File: config.mk
export PLATFORM = asap7
export DESIGN_NAME = j1_boot_loader_flat
export DESIGN_NICKNAME = d
export VERILOG_FILES = /design/src/rtl/j1_boot_loader_if.sv /design/src/rtl/j1_boot_loader.sv /design/src/flat_wrapper.sv
export SDC_FILE = /design/constraint.sdc
export NUM_CORES = 1
export LEC_CHECK = 0
export ABC_AREA = 1
export BUFFER_PORTS_ARGS = -buffer_cell BUFx4_ASAP7_75t_R
export CAP_MARGIN = 25
export CORE_MARGIN = 1.5
export CORE_UTILIZATION = 39
export CORNER = TC
export DETAILED_ROUTE_END_ITERATION = 7
export PLACE_DENSITY = 0.59
export SLEW_MARGIN = 20
export SYNTH_ARGS = -nofsm -noshare
export SYNTH_HDL_FRONTEND = slang
export SYNTH_SLANG_ARGS = --single-unit
File: constraint.sdc
# times in ps, capacitances in fF
create_clock -name sys_clk_i -period 575 [get_ports sys_clk_i]
set_input_delay 86.25 -clock sys_clk_i [delete_from_list [all_inputs] [get_ports sys_clk_i]]
set_output_delay 86.25 -clock sys_clk_i [all_outputs]
set_load 10 [all_outputs]
File: src/rtl/j1_boot_loader_if.sv
// j1_boot_loader_if
// Groups the loader's byte stream and program-RAM write bus.
//   rx_data/rx_valid : byte stream from the serial receiver into the loader
//   rx_ready         : loader accepts the byte (transfer on rx_valid && rx_ready)
//   ram_addr/ram_data/ram_we : program RAM word write port driven by the loader
// Modport master is the loader side, slave is the receiver/RAM side.
interface j1_boot_loader_if;
  logic [7:0]  rx_data;
  logic        rx_valid;
  logic        rx_ready;
  logic [12:0] ram_addr;
  logic [15:0] ram_data;
  logic        ram_we;

  modport master (
    input  rx_data, rx_valid,
    output rx_ready, ram_addr, ram_data, ram_we
  );

  modport slave (
    output rx_data, rx_valid,
    input  rx_ready, ram_addr, ram_data, ram_we
  );
endinterface

File: src/rtl/j1_boot_loader.sv
// j1_boot_loader
// Receives a framed program image over a byte stream, writes it into the J1
// program RAM and releases the CPU from reset once the XOR checksum matches.
// Frame: SYNC_BYTE, LEN_HI, LEN_LO, N words (high byte first), CHK.
// Ports:
//   sys_clk_i, sys_rst_i : clock, synchronous active-high reset
//   boot_req             : pulse; halts the CPU and restarts loading
//   bus (master)         : rx byte stream in, program RAM write port out
//   cpu_rst_o            : holds the CPU in reset while high
//   boot_done            : CPU running a verified image
//   boot_err             : sticky error (bad length, checksum, timeout)
//
// state   | meaning
// --------+---------------------------------------------------
// IDLE    | waiting for SYNC_BYTE, other bytes discarded
// LEN_HI  | expecting word count high byte
// LEN_LO  | expecting word count low byte, range check
// DATA_HI | expecting high byte of the next word
// DATA_LO | expecting low byte; word written on the next cycle
// CHECK   | expecting checksum byte
// RUN     | image verified, CPU released, rx stream ignored
module j1_boot_loader #(
  parameter logic [7:0] SYNC_BYTE = 8'hA5,
  parameter int         MAX_WORDS = 8192,
  parameter int         TIMEOUT   = 1_000_000
) (
  input  logic               sys_clk_i,
  input  logic               sys_rst_i,
  input  logic               boot_req,
  j1_boot_loader_if.master   bus,
  output logic               cpu_rst_o,
  output logic               boot_done,
  output logic               boot_err
);

  localparam int TW = $clog2(TIMEOUT + 1);
  localparam logic [TW-1:0] TMO_LAST = TW'(TIMEOUT - 1);
  localparam logic [15:0]   MAX_N    = 16'(MAX_WORDS);

  typedef enum logic [2:0] {
    IDLE, LEN_HI, LEN_LO, DATA_HI, DATA_LO, CHECK, RUN
  } state_t;

  state_t        state_q, state_d;
  logic [15:0]   len_q, len_d;
  logic [7:0]    hi_q, hi_d;
  logic [15:0]   idx_q, idx_d;
  logic [7:0]    xor_q, xor_d;
  logic [TW-1:0] tmo_q, tmo_d;
  logic          ready_d, we_d, cpu_rst_d, done_d, err_d;
  logic [12:0]   addr_d;
  logic [15:0]   data_d;

  logic          accept;
  logic          in_frame;
  logic [15:0]   len_full;

  assign accept   = bus.rx_valid && bus.rx_ready;
  assign in_frame = (state_q != IDLE) && (state_q != RUN);
  assign len_full = {len_q[15:8], bus.rx_data};

  always_ff @(posedge sys_clk_i) begin
    if (sys_rst_i) begin
      state_q      <= IDLE;
      len_q        <= '0;
      hi_q         <= '0;
      idx_q        <= '0;
      xor_q        <= '0;
      tmo_q        <= '0;
      bus.rx_ready <= 1'b1;
      bus.ram_we   <= 1'b0;
      bus.ram_addr <= '0;
      bus.ram_data <= '0;
      cpu_rst_o    <= 1'b1;
      boot_done    <= 1'b0;
      boot_err     <= 1'b0;
    end else begin
      state_q      <= state_d;
      len_q        <= len_d;
      hi_q         <= hi_d;
      idx_q        <= idx_d;
      xor_q        <= xor_d;
      tmo_q        <= tmo_d;
      bus.rx_ready <= ready_d;
      bus.ram_we   <= we_d;
      bus.ram_addr <= addr_d;
      bus.ram_data <= data_d;
      cpu_rst_o    <= cpu_rst_d;
      boot_done    <= done_d;
      boot_err     <= err_d;
    end
  end

  always_comb begin
    state_d   = state_q;
    len_d     = len_q;
    hi_d      = hi_q;
    idx_d     = idx_q;
    xor_d     = xor_q;
    we_d      = 1'b0;
    addr_d    = bus.ram_addr;
    data_d    = bus.ram_data;
    cpu_rst_d = cpu_rst_o;
    done_d    = boot_done;
    err_d     = boot_err;

    if (!in_frame || accept) tmo_d = '0;
    else                     tmo_d = tmo_q + 1'b1;

    unique case (state_q)
      IDLE: begin
        if (accept && bus.rx_data == SYNC_BYTE) begin
          state_d = LEN_HI;
          err_d   = 1'b0;
          xor_d   = '0;
          idx_d   = '0;
        end
      end
      LEN_HI: begin
        if (accept) begin
          len_d[15:8] = bus.rx_data;
          state_d     = LEN_LO;
        end
      end
      LEN_LO: begin
        if (accept) begin
          len_d = len_full;
          if (len_full > MAX_N) begin
            err_d   = 1'b1;
            state_d = IDLE;
          end else if (len_full == 16'd0) begin
            state_d = CHECK;
          end else begin
            state_d = DATA_HI;
          end
        end
      end
      DATA_HI: begin
        if (accept) begin
          hi_d    = bus.rx_data;
          xor_d   = xor_q ^ bus.rx_data;
          state_d = DATA_LO;
        end
      end
      DATA_LO: begin
        if (accept) begin
          we_d    = 1'b1;
          addr_d  = idx_q[12:0];
          data_d  = {hi_q, bus.rx_data};
          xor_d   = xor_q ^ bus.rx_data;
          idx_d   = idx_q + 16'd1;
          state_d = (idx_q == len_q - 16'd1) ? CHECK : DATA_HI;
        end
      end
      CHECK: begin
        if (accept) begin
          if (bus.rx_data == xor_q) begin
            state_d   = RUN;
            cpu_rst_d = 1'b0;
            done_d    = 1'b1;
          end else begin
            err_d   = 1'b1;
            state_d = IDLE;
          end
        end
      end
      RUN: ;
      default: state_d = IDLE;
    endcase

    // An accepted byte resets the idle timer, so expiry only fires on a stall.
    if (in_frame && !accept && tmo_q == TMO_LAST) begin
      err_d   = 1'b1;
      state_d = IDLE;
    end

    // boot_req overrides everything, including a coincident byte or word write.
    if (boot_req) begin
      state_d   = IDLE;
      cpu_rst_d = 1'b1;
      done_d    = 1'b0;
      idx_d     = '0;
      xor_d     = '0;
      tmo_d     = '0;
      we_d      = 1'b0;
      addr_d    = bus.ram_addr;
      data_d    = bus.ram_data;
      err_d     = boot_err;
    end

    ready_d = (state_d != RUN);
  end

endmodule

File: src/flat_wrapper.sv
// flat-port wrapper written by rule: the top's interface ports become plain ports
module j1_boot_loader_flat 
#(
  parameter logic [7:0] SYNC_BYTE = 8'hA5,
  parameter int         MAX_WORDS = 8192,
  parameter int         TIMEOUT   = 1_000_000
)
  (sys_clk_i, sys_rst_i, boot_req, cpu_rst_o, boot_done, boot_err, bus_rx_data, bus_rx_valid, bus_rx_ready, bus_ram_addr, bus_ram_data, bus_ram_we);
  j1_boot_loader_if bus_i ();
  input  logic sys_clk_i;
  input  logic sys_rst_i;
  input  logic boot_req;
  output logic cpu_rst_o;
  output logic boot_done;
  output logic boot_err;
  input wire logic [$bits(bus_i.rx_data)-1:0] bus_rx_data;
  input wire logic [$bits(bus_i.rx_valid)-1:0] bus_rx_valid;
  output wire logic [$bits(bus_i.rx_ready)-1:0] bus_rx_ready;
  output wire logic [$bits(bus_i.ram_addr)-1:0] bus_ram_addr;
  output wire logic [$bits(bus_i.ram_data)-1:0] bus_ram_data;
  output wire logic [$bits(bus_i.ram_we)-1:0] bus_ram_we;
  assign bus_i.rx_data = bus_rx_data;
  assign bus_i.rx_valid = bus_rx_valid;
  assign bus_rx_ready = bus_i.rx_ready;
  assign bus_ram_addr = bus_i.ram_addr;
  assign bus_ram_data = bus_i.ram_data;
  assign bus_ram_we = bus_i.ram_we;
  j1_boot_loader #(.SYNC_BYTE(SYNC_BYTE), .MAX_WORDS(MAX_WORDS), .TIMEOUT(TIMEOUT)) u_core (.sys_clk_i(sys_clk_i), .sys_rst_i(sys_rst_i), .boot_req(boot_req), .bus(bus_i), .cpu_rst_o(cpu_rst_o), .boot_done(boot_done), .boot_err(boot_err));
endmodule
# ---- After elaboration in Yosys (flattened, before gate mapping)
# Cells that the tools add are included.
dict set report totals {
  register_bits 105
  output_inout_bits 34
  elab_cells 97
  input_bits 12
}
dict set report op_classes {
  add_sub_neg 3
  order_cmp 1
  reduce_logical 26
  eq_ne 20
  muxes 29
  n_bitwise 4
}
# cell n
set ops {}
lappend ops {{$mux 3} 12}
lappend ops {{$mux 16} 2}
lappend ops {{$pmux 16 s2} 1}
lappend ops {{$pmux 8 s2} 2}
lappend ops {{$mux 8} 3}
lappend ops {{$pmux 3 s7} 1}
lappend ops {{$add 20x1->20 const B} 1}
lappend ops {{$eq 20x20->1 const B} 1}
lappend ops {{$add 16x1->16 const B} 1}
lappend ops {{$eq 16x16->1} 1}
lappend ops {{$gt 16x14->1 const B} 1}
lappend ops {{$logic_not 16->1} 1}
lappend ops {{$sub 16x1->16 const B} 1}
lappend ops {{$reduce_and 3->1} 5}
lappend ops {{$ne 3x1->1 const B} 4}
lappend ops {{$eq 3x3->1 const B} 3}
lappend ops {{$ne 3x3->1 const B} 3}
lappend ops {{$eq 8x8->1} 1}
lappend ops {{$eq 8x8->1 const B} 1}
lappend ops {{$xor 8x8->8} 1}
lappend ops {{$mux 1} 7}
lappend ops {{$reduce_and 7->1} 1}
lappend ops {{$eq 3x2->1 const B} 2}
lappend ops {{$ne 2x1->1 const B} 3}
lappend ops {{13 further kinds} 24}

# ---- Logic depth before layout (Yosys ltp)
# Gate-level depths: netlist (run 1).
dict set report logic_depth {
  depth_word 8
  mapped_depth 12
  mapped_depth_nobuf 12
}

# ---- Worst setup path before layout (run 1)
# No wires, ideal clock.
dict set report synth_path {
  path_type {register to register}
  from {register u_core.len_q[1]}
  to {register, netlist name u_core.bus.rx_ready}
  setup_slack_ps 243.4
  t_arrival_ps 311.3
  path_stages_with_launch 13
  synth_period_minus_slack_ps 331.6
  setup_ps 20.3
  cell_sequence {DFFHQNx1 -> NAND2x2 -> NOR2x2 -> NAND2x2 -> NOR2x2 -> INVx1 -> NAND2x1 -> NAND2x1 -> OA21x2 -> NAND2x1 -> OAI21x1 -> AOI21x1 -> NAND2x2}
}
dict set report synth_between {
  elab_chain_len 8
}
# element line_no
set synth_lines {}
lappend synth_lines {{start: declaration} j1_boot_loader.sv:45} ;# logic [15:0] len_q, len_d;
lappend synth_lines {{start signal: assignment} j1_boot_loader.sv:79} ;# len_q <= len_d;
lappend synth_lines {{$sub 16x1->16} j1_boot_loader.sv:152} ;# state_d = (idx_q == len_q - 16'd1) ? CHECK : DATA_HI;
lappend synth_lines {{$eq 16x16->1} j1_boot_loader.sv:152}
lappend synth_lines {{$mux 3} j1_boot_loader.sv:152}
lappend synth_lines {{$mux 3} j1_boot_loader.sv:146} ;# if (accept) begin
lappend synth_lines {{$pmux 3 s7} j1_boot_loader.sv:110} ;# unique case (state_q)
lappend synth_lines {{$mux 3} j1_boot_loader.sv:172} ;# if (in_frame && !accept && tmo_q == TMO_LAST) begin
lappend synth_lines {{$mux 3} j1_boot_loader.sv:178} ;# if (boot_req) begin
lappend synth_lines {{$ne 3x3->1} j1_boot_loader.sv:191} ;# ready_d = (state_d != RUN);
# Every way passes these cells.
# A chain may end at the register's enable or synchronous reset.

# ---- Final worst setup path (run 1)
dict set report layout_path {
  from {register, netlist name u_core.bus.rx_ready}
  to {register u_core.xor_q[3]}
}
dict set report layout_between {
  elab_chain_len 4
}
# element line_no
set layout_lines {}
lappend layout_lines {{$logic_and 1x1->1 (*)} j1_boot_loader.sv:58} ;# assign accept = bus.rx_valid && bus.rx_ready;
lappend layout_lines {{$logic_and 1x1->1} j1_boot_loader.sv:112} ;# if (accept && bus.rx_data == SYNC_BYTE) begin
lappend layout_lines {{$ne 2x1->1 (no line)} -}
lappend layout_lines {{$reduce_and 3->1 (no line) (*)} -}
lappend layout_lines {{end signal: assignment} j1_boot_loader.sv:82} ;# xor_q <= xor_d;
lappend layout_lines {{end: declaration} j1_boot_loader.sv:48} ;# logic [7:0] xor_q, xor_d;
# Mark *: on every way between the ends. The rest lies on a longest branch, timed or not.

==> results.yml, run 1 <==
place:
  dp_hpwl_um: 1280
  gp_congestion: 0.542
  portBuffers: 45
power_and_ir_drop:
  power.density_nw_per_um2: 3630
  ir_drop_mv: 1.46
  power_leakage_nw: 88.9
global_route:
  grt_pass1_wl_um: 2590
  grt_pass1_vias: 5306
  gr-total-overflow: 0
  grtUsageTotal_pct: 6.50
  grt_start_max_net_pins: 59
final_layout:
  utilization_pct: 43.7
  drive_above_1_share_pct: 24.3
  fin_nets: 743
  areaGrowthSynthToFinish_pct: 9.27
  diodes: 0
floorplan:
  die_h_um: 17.7
  start_util_pct: 40.0
  die_area_um2: 312
  core_um2: 209
  pin_count: 46
  die_w_um: 17.7
  rows: 53
routing:
  wl_m3_um: 843
  wirelength_um: 1610
  drt_pass1_iterations: 3
  remaining_drc_errors: 0
  wl_m2_um: 632
  wl_per_cell_um: 1.92
  num_vias: 5592
  first_iter_violations: 133
  route.m4.wl_um: 93
  final_antenna_net_count: 0
  via_per_inst: 6.66
clocking:
  tritoncts: "done"
  cts-root-buf: "BUFx4"
  cts_resized: 0
  clk_path_buf_depth: 2
  clk_pin_slew_ps: 29
  clk_latency_ps: 67
  cts_buffers: 9
  cts_setup_buffers: 0
  ctsHtreeMaxLevel: 3
  ctsHoldBuffers: 0
  clock-sinks: 105
synth:
  synthArstFlopShare_pct: 0
  synthCells: 694
  synth_ff_type: "DFFHQNx1"
  synth_area_um2: 83.8
  ys_seq_area_share_pct: 36.5
  ys_seq_elements: 105
  avgSynthCellArea_um2: 0.121
  yosys_warnings: 1
  synth_cell_types: 28
  synth_nets: 706
timing:
  finalSetupTns_ps: 0
  finalCritPeriodShare_pct: 69.9
  fin_skew_ps: 4.91
  min_period_ps: 402
  clock.fmax_mhz: 2490
  setup_viol: 0
  rsz0062_at_grt: "no"
  slew_headroom_pct: 41.1
  worst_pin_slew_ps: 188
  slew_viol_final: 0
  hold_viol_final: 0
worst_setup_path:
  start_kind: "register"
  crit_slowest_cell: "INVx1"
  cp_num_buf_inv: 2
  required_ps: 626
  worst_path_largest_cell_delay_ps: 68
  crit_path_cell_trace: "NOR2x1 > INVx1 > NOR2x1 > INVx1 > AND2x2 > OR3x1 > AOI21x1"
  worstPathMaxFanout: 15
  cp.arrival_ps: 453
  cp-end-kind: "register"
  path_class: "reg -> reg"
  cp_top_family: "simple AND/OR/NAND/NOR gates"
worst_hold_path:
  min_path_type: "in -> reg"
run_status:
  status: "finished, final reports clean"
flow_run:
  maxCapViolations: 0
[flip-flops by register name, summed over array words and instances, names as in the netlist, 3 cells and up]
| signal | flops |
|---|---|
| u_core.bus.ram_addr | 13 |
| u_core.state_q | 3 |
| u_core.xor_q | 8 |
| u_core.hi_q | 8 |
| u_core.tmo_q | 20 |
| u_core.len_q | 16 |
| u_core.bus.ram_data | 16 |
| u_core.idx_q | 16 |
[placed cells by master, fill, tap and decap left out, types with 2 or more instances in the layout]
cell type and instances:
INVx1 121, NAND2x1 105, DFFHQNx1 105, BUFx4 54, AOI21x1 43, AND3x1 41
NOR2x1 40, OA211x2 39, AO21x1 30, OR3x1 23, OA21x2 22, XOR2x2 19
AND2x2 15, OAI21x1 14, NAND3x1 12, AND4x1 9, XNOR2x2 8, NOR2x2 5
NAND2x2 4, OR4x1 3, AND5x1 3, OR2x2 3, NOR3x1 3, INVx3 3
AOI211x1 2, BUFx6f 2
[report_power, final]
group          internal, mW  switching (mW)  leakage, nW
combinational       0.00511         0.00867         64.5
sequential            0.214       0.0000193         22.9
clock                0.0355          0.0688         1.51
total                 0.255          0.0775         88.9
[cells in the mapped netlist (4+ instances only)]
cell type  instances  area (um2)
NAND3x1           12        1.92
AND4x1             9       0.919
AO21x1            30        2.62
NAND2x2            4       0.583
AND3x1            41        3.59
XNOR2x2            8        1.28
NOR2x2             5       0.729
NOR2x1            40        3.50
AOI21x1           43        5.02
OA21x2            22        2.25
OAI21x1           14        1.63
INVx1            121        5.29
NAND2x1          105        9.19
DFFHQNx1         105        30.6
XOR2x2            19        3.05
OR3x1             23        2.01
AND2x2            15        1.31
BUFx2             21        1.53
OA211x2           39        4.55
[layout make-up]
type                       count  area (um2)
multi-input combinational    445        46.2
clock buffer                  11        1.11
inverter                     122        5.35
timing repair buffer          48        4.97
sequential                   105        30.6
tap                          106        3.09
clock inverter                 3       0.219
fill                        1067         118
[per-layer routing]
layer | share of wire, % | track usage (%) | up-vias
M1 | - | - | 2317
M4 | 5.8 | 1.70 | 46
M6 | 0 | 0 | 0
M7 | 0 | 0 | -
M5 | 2.6 | 1.69 | 0
M3 | 52 | 14.1 | 210
M2 | 39 | 13.9 | 3019
[path summary, 6_finish.rpt]
kind / startpoint / endpoint / slack (ps) / cells past startpoint
hold / removal: sys_rst_i / u_core.boot_err / 43 / 2
hold reg to reg: u_core.boot_done / u_core.boot_done / 54 / 1
setup / recovery: u_core.bus.rx_ready / u_core.xor_q[3] / 173 / 7
setup reg to reg: u_core.bus.rx_ready / u_core.xor_q[3] / 173 / 7
[kinds of logic (layout without fill, tap and decap cells)]
kind of cell | after synthesis | count (layout) | share of synthesized area [%]
AO/OA/AOI/OAI | 151 | 151 | 19.7
buffers and inverters | 144 | 184 | 8.32
XOR/XNOR | 28 | 28 | 5.38
flip-flops | 105 | 105 | 36.5
AND/OR/NAND/NOR | 266 | 266 | 30.0
[worst reg2reg max path: cells and delay by family (launching register included)]
family                 cells  stage delay [ps]
AO/OA/AOI/OAI              1               13
AND/OR/NAND/NOR            4              203
flip-flops                 1               60
buffers and inverters      2              111
[per-stage QoR]
step | cells | instance area (um2) | total power, mW | hold slack, ps | setup WS [ps]
3_3_place_gp | 824 | 89.9 | 0.237 | 53.9 | 134
2_1_floorplan | 694 | 83.8 | 0.233 | 52.1 | 243
5_1_grt | 840 | 91.6 | 0.342 | 38.1 | 157
6_report | 840 | 91.6 | 0.333 | 42.9 | 173
3_5_place_dp | 824 | 89.9 | 0.237 | 55.0 | 125
4_1_cts | 838 | 91.3 | 0.336 | 38.9 | 177
No activity file was read; power rests on OpenSTA's default activity.
==> inputs of run 2 (changes only) <==
--- a/config.mk
+++ b/config.mk
@@ -5,14 +5,14 @@
 export SDC_FILE = /design/constraint.sdc
 export NUM_CORES = 1
 export LEC_CHECK = 0
-export ABC_AREA = 1
+export ABC_AREA = 0
 export BUFFER_PORTS_ARGS = -buffer_cell BUFx4_ASAP7_75t_R
 export CAP_MARGIN = 25
 export CORE_MARGIN = 1.5
 export CORE_UTILIZATION = 39
 export CORNER = TC
 export DETAILED_ROUTE_END_ITERATION = 7
-export PLACE_DENSITY = 0.59
+export PLACE_DENSITY = 0.61
 export SLEW_MARGIN = 20
 export SYNTH_ARGS = -nofsm -noshare
 export SYNTH_HDL_FRONTEND = slang
==> constraint.sdc (replaced) <==
# times in ps, capacitances in fF
create_clock -name sys_clk_i -period 365 [get_ports sys_clk_i]
set_input_delay 54.75 -clock sys_clk_i [delete_from_list [all_inputs] [get_ports sys_clk_i]]
set_output_delay 54.75 -clock sys_clk_i [all_outputs]
set_load 10 [all_outputs]
==> run 2 against run 1 <==
Compared with the run above:
- die area decreased by 7.2%
- sequential power is 57% higher
- register-to-register slack got worse by 160 ps
- non-clock buffer count is 41 higher
- final cell count fell by 9.2%
- critical endpoint is now u_core.tmo_q[19]
- largest power group unchanged
==> results.yml, run 2 <==
synth:
  ys_top_cells_by_area: "DFFHQNx1 (40%), OA211x2 (8.8%), NAND2x1 (7.3%)"
  synthArstFlopShare_pct: 0
  synth_common_cells: "DFFHQNx1 (105), NAND2x1 (64), INVx1 (62), OA211x2 (58), AND3x1 (43)"
  yosys.cell_count.top_type: "DFFHQNx1"
  synth_top_area_share_pct: 40.0
  synth_ff_type: "DFFHQNx1"
  synth_area_um2: 76.5
  synth_nets: 602
  synth_cell_types: 28
  yosys_warnings: 1
  ys_seq_area_share_pct: 40.0
  synthCells: 590
  synth_top_area_cell: "DFFHQNx1"
  avgSynthCellArea_um2: 0.130
  ys_seq_elements: 105
global_route:
  grt_start_max_net_pins: 30
  grt_pass1_wl_um: 2390
  gr-total-overflow: 0
  grtUsageTotal_pct: 6.47
  grt_pass1_vias: 4964
clocking:
  cts-root-buf: "BUFx4"
  clock-sinks: 105
  clk_latency_ps: 68
  clk_pin_slew_ps: 33
  tritoncts: "done"
  ctsHtreeMaxLevel: 3
  cts_buffers: 9
  clk_path_buf_depth: 2
final_layout:
  final_common_cell: "DFFHQNx1"
  largest_register_ffs: 20
  multi_input_comb_area_um2: 40.7
  seq_area_um2: 30.6
  diodes: 0
  areaGrowthSynthToFinish_pct: 14.8
  fin_nets: 668
  utilization_pct: 45.6
  regMostFlops: "u_core.tmo_q"
  mostFrequentLayoutCells: "DFFHQNx1 (105), NAND2x1 (64), INVx1 (62)"
  drive_above_1_share_pct: 40.5
  fill_cells: 971
  final_cell_area_um2: 87.8
timing:
  slew_headroom_pct: 60.8
  clock.fmax_mhz: 2840
  finalCritPeriodShare_pct: 96.6
  min_period_ps: 353
  worst_pin_slew_ps: 125
  rsz0062_at_grt: "no"
  fin_skew_ps: 5.27
  hold_viol_final: 0
  slew_viol_final: 0
  finalSetupTns_ps: 0
  setup_viol: 0
floorplan:
  start_util_pct: 39.7
  die_area_um2: 289
  die_h_um: 17.0
  die_w_um: 17.0
  rows: 51
  pin_count: 46
  core_um2: 193
routing:
  drt_pass1_iterations: 4
  final_antenna_net_count: 0
  wl_m2_um: 616
  via_per_inst: 7.01
  remaining_drc_errors: 0
  wirelength_um: 1510
  first_iter_violations: 128
  wl_per_cell_um: 1.98
  num_vias: 5345
  wl_m3_um: 767
  route.m4.wl_um: 89
worst_setup_path:
  start_kind: "register"
  cp.arrival_ps: 411
  worstPathMaxFanout: 4
  required_ps: 423
  cp-end-kind: "register"
  path_class: "reg -> reg"
power_and_ir_drop:
  power_leakage_nw: 95.1
  ir_drop_mv: 2.21
  total_power_uw: 550
  power.density_nw_per_um2: 6260
place:
  gp_congestion: 0.563
  dp_hpwl_um: 1130
  portBuffers: 45
  placed_area_um2: 85.3
flow_run:
  maxCapViolations: 0
worst_hold_path:
  min_path_type: "in -> reg"
run_status:
  status: "finished, final reports clean"
[run 2: path summary, 6_finish.rpt]
| path | to | cells after the start | slack [ps] | start |
|---|---|---|---|---|
| min | u_core.bus.ram_we | 3 | 18 | sys_rst_i |
| max | u_core.tmo_q[19] | 7 | 12 | u_core.tmo_q[4] |
| max reg2reg | u_core.tmo_q[19] | 7 | 12 | u_core.tmo_q[4] |
| min reg2reg | u_core.boot_done | 1 | 53 | u_core.boot_done |
[run 2: cells by family (layout without fill, tap and decap cells)]
group	Yosys count	in the layout	synth area share, %
simple gates	234	234	28.2
compound gates	124	124	18.5
flops	105	105	40.0
buf+inv	96	167	6.78
xor+xnor	31	31	6.50
[run 2: layout make-up]
| type | instances | share of cell area (%) |
|---|---|---|
| clock buffers | 10 | 1.18 |
| clock inverters | 6 | 1.48 |
| inverters | 62 | 3.09 |
| multi-input cells | 389 | 46.4 |
| flip-flops and latches | 105 | 34.9 |
| well taps | 102 | 3.39 |
| repair buffers | 89 | 9.66 |
[run 2: report_power, final]
part / leakage, nW / switching (mW) / total (mW) / internal, mW
clock network: 2.11 / 0.130 / 0.192 / 0.0626
registers: 22.9 / 0.0000356 / 0.337 / 0.337
logic: 70.1 / 0.0118 / 0.0198 / 0.00785
total: 95.1 / 0.142 / 0.550 / 0.408
[run 2: critical path, cell delays in order (launching register included)]
cell	delay, ps
DFFHQNx1	60
OR5x1	61
OR4x1	45
OR4x1	42
OR4x1	43
OR3x1	36
XOR2x2	37
AND2x4	18
[run 2: routing by layer]
layer | GRT usage, % | vias to the layer above | part of all wire, %
M6 | 0 | 0 | 0
M4 | 1.45 | 45 | 5.9
M7 | 0 | - | 0
M5 | 1.94 | 0 | 2.5
M3 | 13.4 | 224 | 51
M1 | - | 2156 | -
M2 | 14.6 | 2920 | 41
[run 2: what timing repair did]
action / in CTS / in global routing
hold buffers: 1 / 0
endpoints found under the setup margin: 0 / 3
resized for setup: 0 / 1
hold endpoints to repair: 1 / 0
setup buffers: 0 / 1
[run 2: metrics by stage]
stage          std cells  hold WS [ps]  setup slack, ps
2_1_floorplan        590          51.6            -12.4
3_3_place_gp         745          53.7             13.3
3_5_place_dp         745          54.2             9.81
4_1_cts              762          15.0             4.75
5_1_grt              763          12.8             2.88
6_report             763          18.0             12.4
==> inputs of run 3 (changes only) <==
--- a/config.mk
+++ b/config.mk
@@ -11,6 +11,7 @@
 export CORE_MARGIN = 1.5
 export CORE_UTILIZATION = 39
 export CORNER = TC
+export CTS_BUF_LIST = BUFx16f_ASAP7_75t_R
 export DETAILED_ROUTE_END_ITERATION = 7
 export PLACE_DENSITY = 0.61
 export SLEW_MARGIN = 20
==> run 3 against run 2 <==
Compared with the run above:
- setup slack better by 3.8 ps
- fmax increased by 1.1%
- via count barely moved
- combinational power is essentially flat
- clock power up 73%
- critical path depth unchanged
- core utilization rose by 0.95 points
- critical endpoint unchanged
- first-iteration DRC count increased by 0.78%
==> results.yml, run 3 (synthesized netlist as in run 2, its figures left out) <==
clocking:
  tritoncts: "done"
  clk_pin_slew_ps: 14
  clock-sinks: 105
  ctsHoldBuffers: 0
  cts_buffers: 9
  ctsHtreeMaxLevel: 3
  cts-root-buf: "BUFx16f"
  clk_path_buf_depth: 2
  clk_latency_ps: 50
floorplan:
  die_h_um: 17.0
  pin_count: 46
  start_util_pct: 39.7
  rows: 51
  die_w_um: 17.0
  die_area_um2: 289
  core_um2: 193
place:
  pre_cts_ws_ps: 9.81
  dp_hpwl_um: 1130
  gp_congestion: 0.563
  portBuffers: 45
  place_inst: 745
worst_setup_path:
  r2r_end: "u_core.tmo_q[19]"
  rr_worst_depth: 7
  crit_path_cell_trace: "OR5x1 > OR4x1 > OR4x1 > OR4x1 > OR3x1 > XOR2x2 > AND2x4"
  cp-startpoint: "u_core.tmo_q[4]"
  crit_slowest_cell: "OR5x1"
  critPathMostFrequentCell: "OR4x1"
  worstPathMaxFanout: 4
  reg2reg_slack_ps: 16
  start_kind: "register"
  path_class: "reg -> reg"
  cp-end-kind: "register"
  cp.arrival_ps: 388
  worst_path_largest_cell_delay_ps: 61
  required_ps: 404
  r2r_start: "u_core.tmo_q[4]"
worst_hold_path:
  holdPathStages: 2
  min_path_type: "in -> reg"
  hold_end: "u_core.bus.ram_we"
  worstHoldStart: "sys_rst_i"
final_layout:
  fin_nets: 667
  diodes: 0
  drive_above_1_share_pct: 40.5
  largest_register_ffs: 20
  instances_no_fill: 762
  final_common_cell: "DFFHQNx1"
  areaGrowthSynthToFinish_pct: 17.2
  regMostFlops: "u_core.tmo_q"
  mostFrequentLayoutCells: "DFFHQNx1 (105), NAND2x1 (64), INVx1 (62)"
routing:
  via_per_inst: 7.01
  wirelength_um: 1520
  num_vias: 5343
  first_iter_violations: 129
  final_antenna_net_count: 0
  drt_pass1_iterations: 3
  remaining_drc_errors: 0
  wl_per_cell_um: 1.99
timing:
  setup_viol: 0
  slew_headroom_pct: 61.2
  finalCritPeriodShare_pct: 95.6
  rsz0062_at_grt: "no"
  holdWs_ps: 26.5
  slew_viol_final: 0
  clock.fmax_mhz: 2870
  fin_skew_ps: 5.33
  worst_pin_slew_ps: 124
  min_period_ps: 349
  hold_viol_final: 0
  setup_ws_ps: 16.2
global_route:
  grtUsageTotal_pct: 6.48
  gr-total-overflow: 0
  grt_start_max_net_pins: 30
  grt_pass1_vias: 4954
  grt_pass1_wl_um: 2400
power_and_ir_drop:
  ir_drop_mv: 2.89
  power.density_nw_per_um2: 7740
  power_leakage_nw: 98.5
flow_run:
  maxCapViolations: 0
run_status:
  status: "finished, final reports clean"
[run 3: per-layer routing]
metal  vias up  routed length (um)  global-route usage (%)
M3         202                 772                    13.5
M4          46                  86                    1.45
M5           0                  36                    1.81
M1        2154                   -                       -
M6           0                   0                       0
M7           -                   0                       0
M2        2941                 621                    14.6
[run 3: area by class of cell]
class,instances,area [um2]
Clock buffer,9,2.89
Clock inverter,7,1.36
Fill cell,967,103
Inverter,62,2.71
Multi-Input combinational cell,389,40.7
Sequential cell,105,30.6
Tap cell,102,2.97
Timing Repair Buffer,88,8.41
[run 3: worst max-delay path: cells and delay by family, from the launching register on]
family	cells	cell delay, ps
xor gates and xnor gates	1	37
DFF	1	54
and+or+nand+nor	6	244
[run 3: worst max path at each step]
stage | endpoint | slack, ps | depth (start not counted)
after floorplan | u_core.tmo_q[19] | -12 | 7
after global placement | u_core.tmo_q[19] | 13 | 7
after detailed placement | u_core.tmo_q[19] | 10 | 7
after CTS | u_core.tmo_q[19] | 9 | 7
after global routing | u_core.tmo_q[19] | 6 | 7
final | u_core.tmo_q[19] | 16 | 7
[run 3: power by group]
group	leakage, nW	internal [mW]	switching (mW)
combinational	70.0	0.00772	0.0118
sequential	22.9	0.343	0.0000355
clock	5.55	0.183	0.149
total	98.5	0.533	0.161
[run 3: timing repair]
item                                    CTS  global route
resized for setup                         0             1
setup buffers                             0             1
endpoints found under the setup margin    0             2
[run 3: per-stage QoR]
step	total power, mW	setup TNS, ps	utilization (%)	area (um2)
after floorplan	0.365	-12.4	-	76.5
after global placement	0.373	0	44.3	85.3
after detailed placement	0.373	0	44.3	85.3
after CTS	0.698	0	46.5	89.6
after global routing	0.709	0	46.6	89.7
final	0.694	0	46.6	89.7
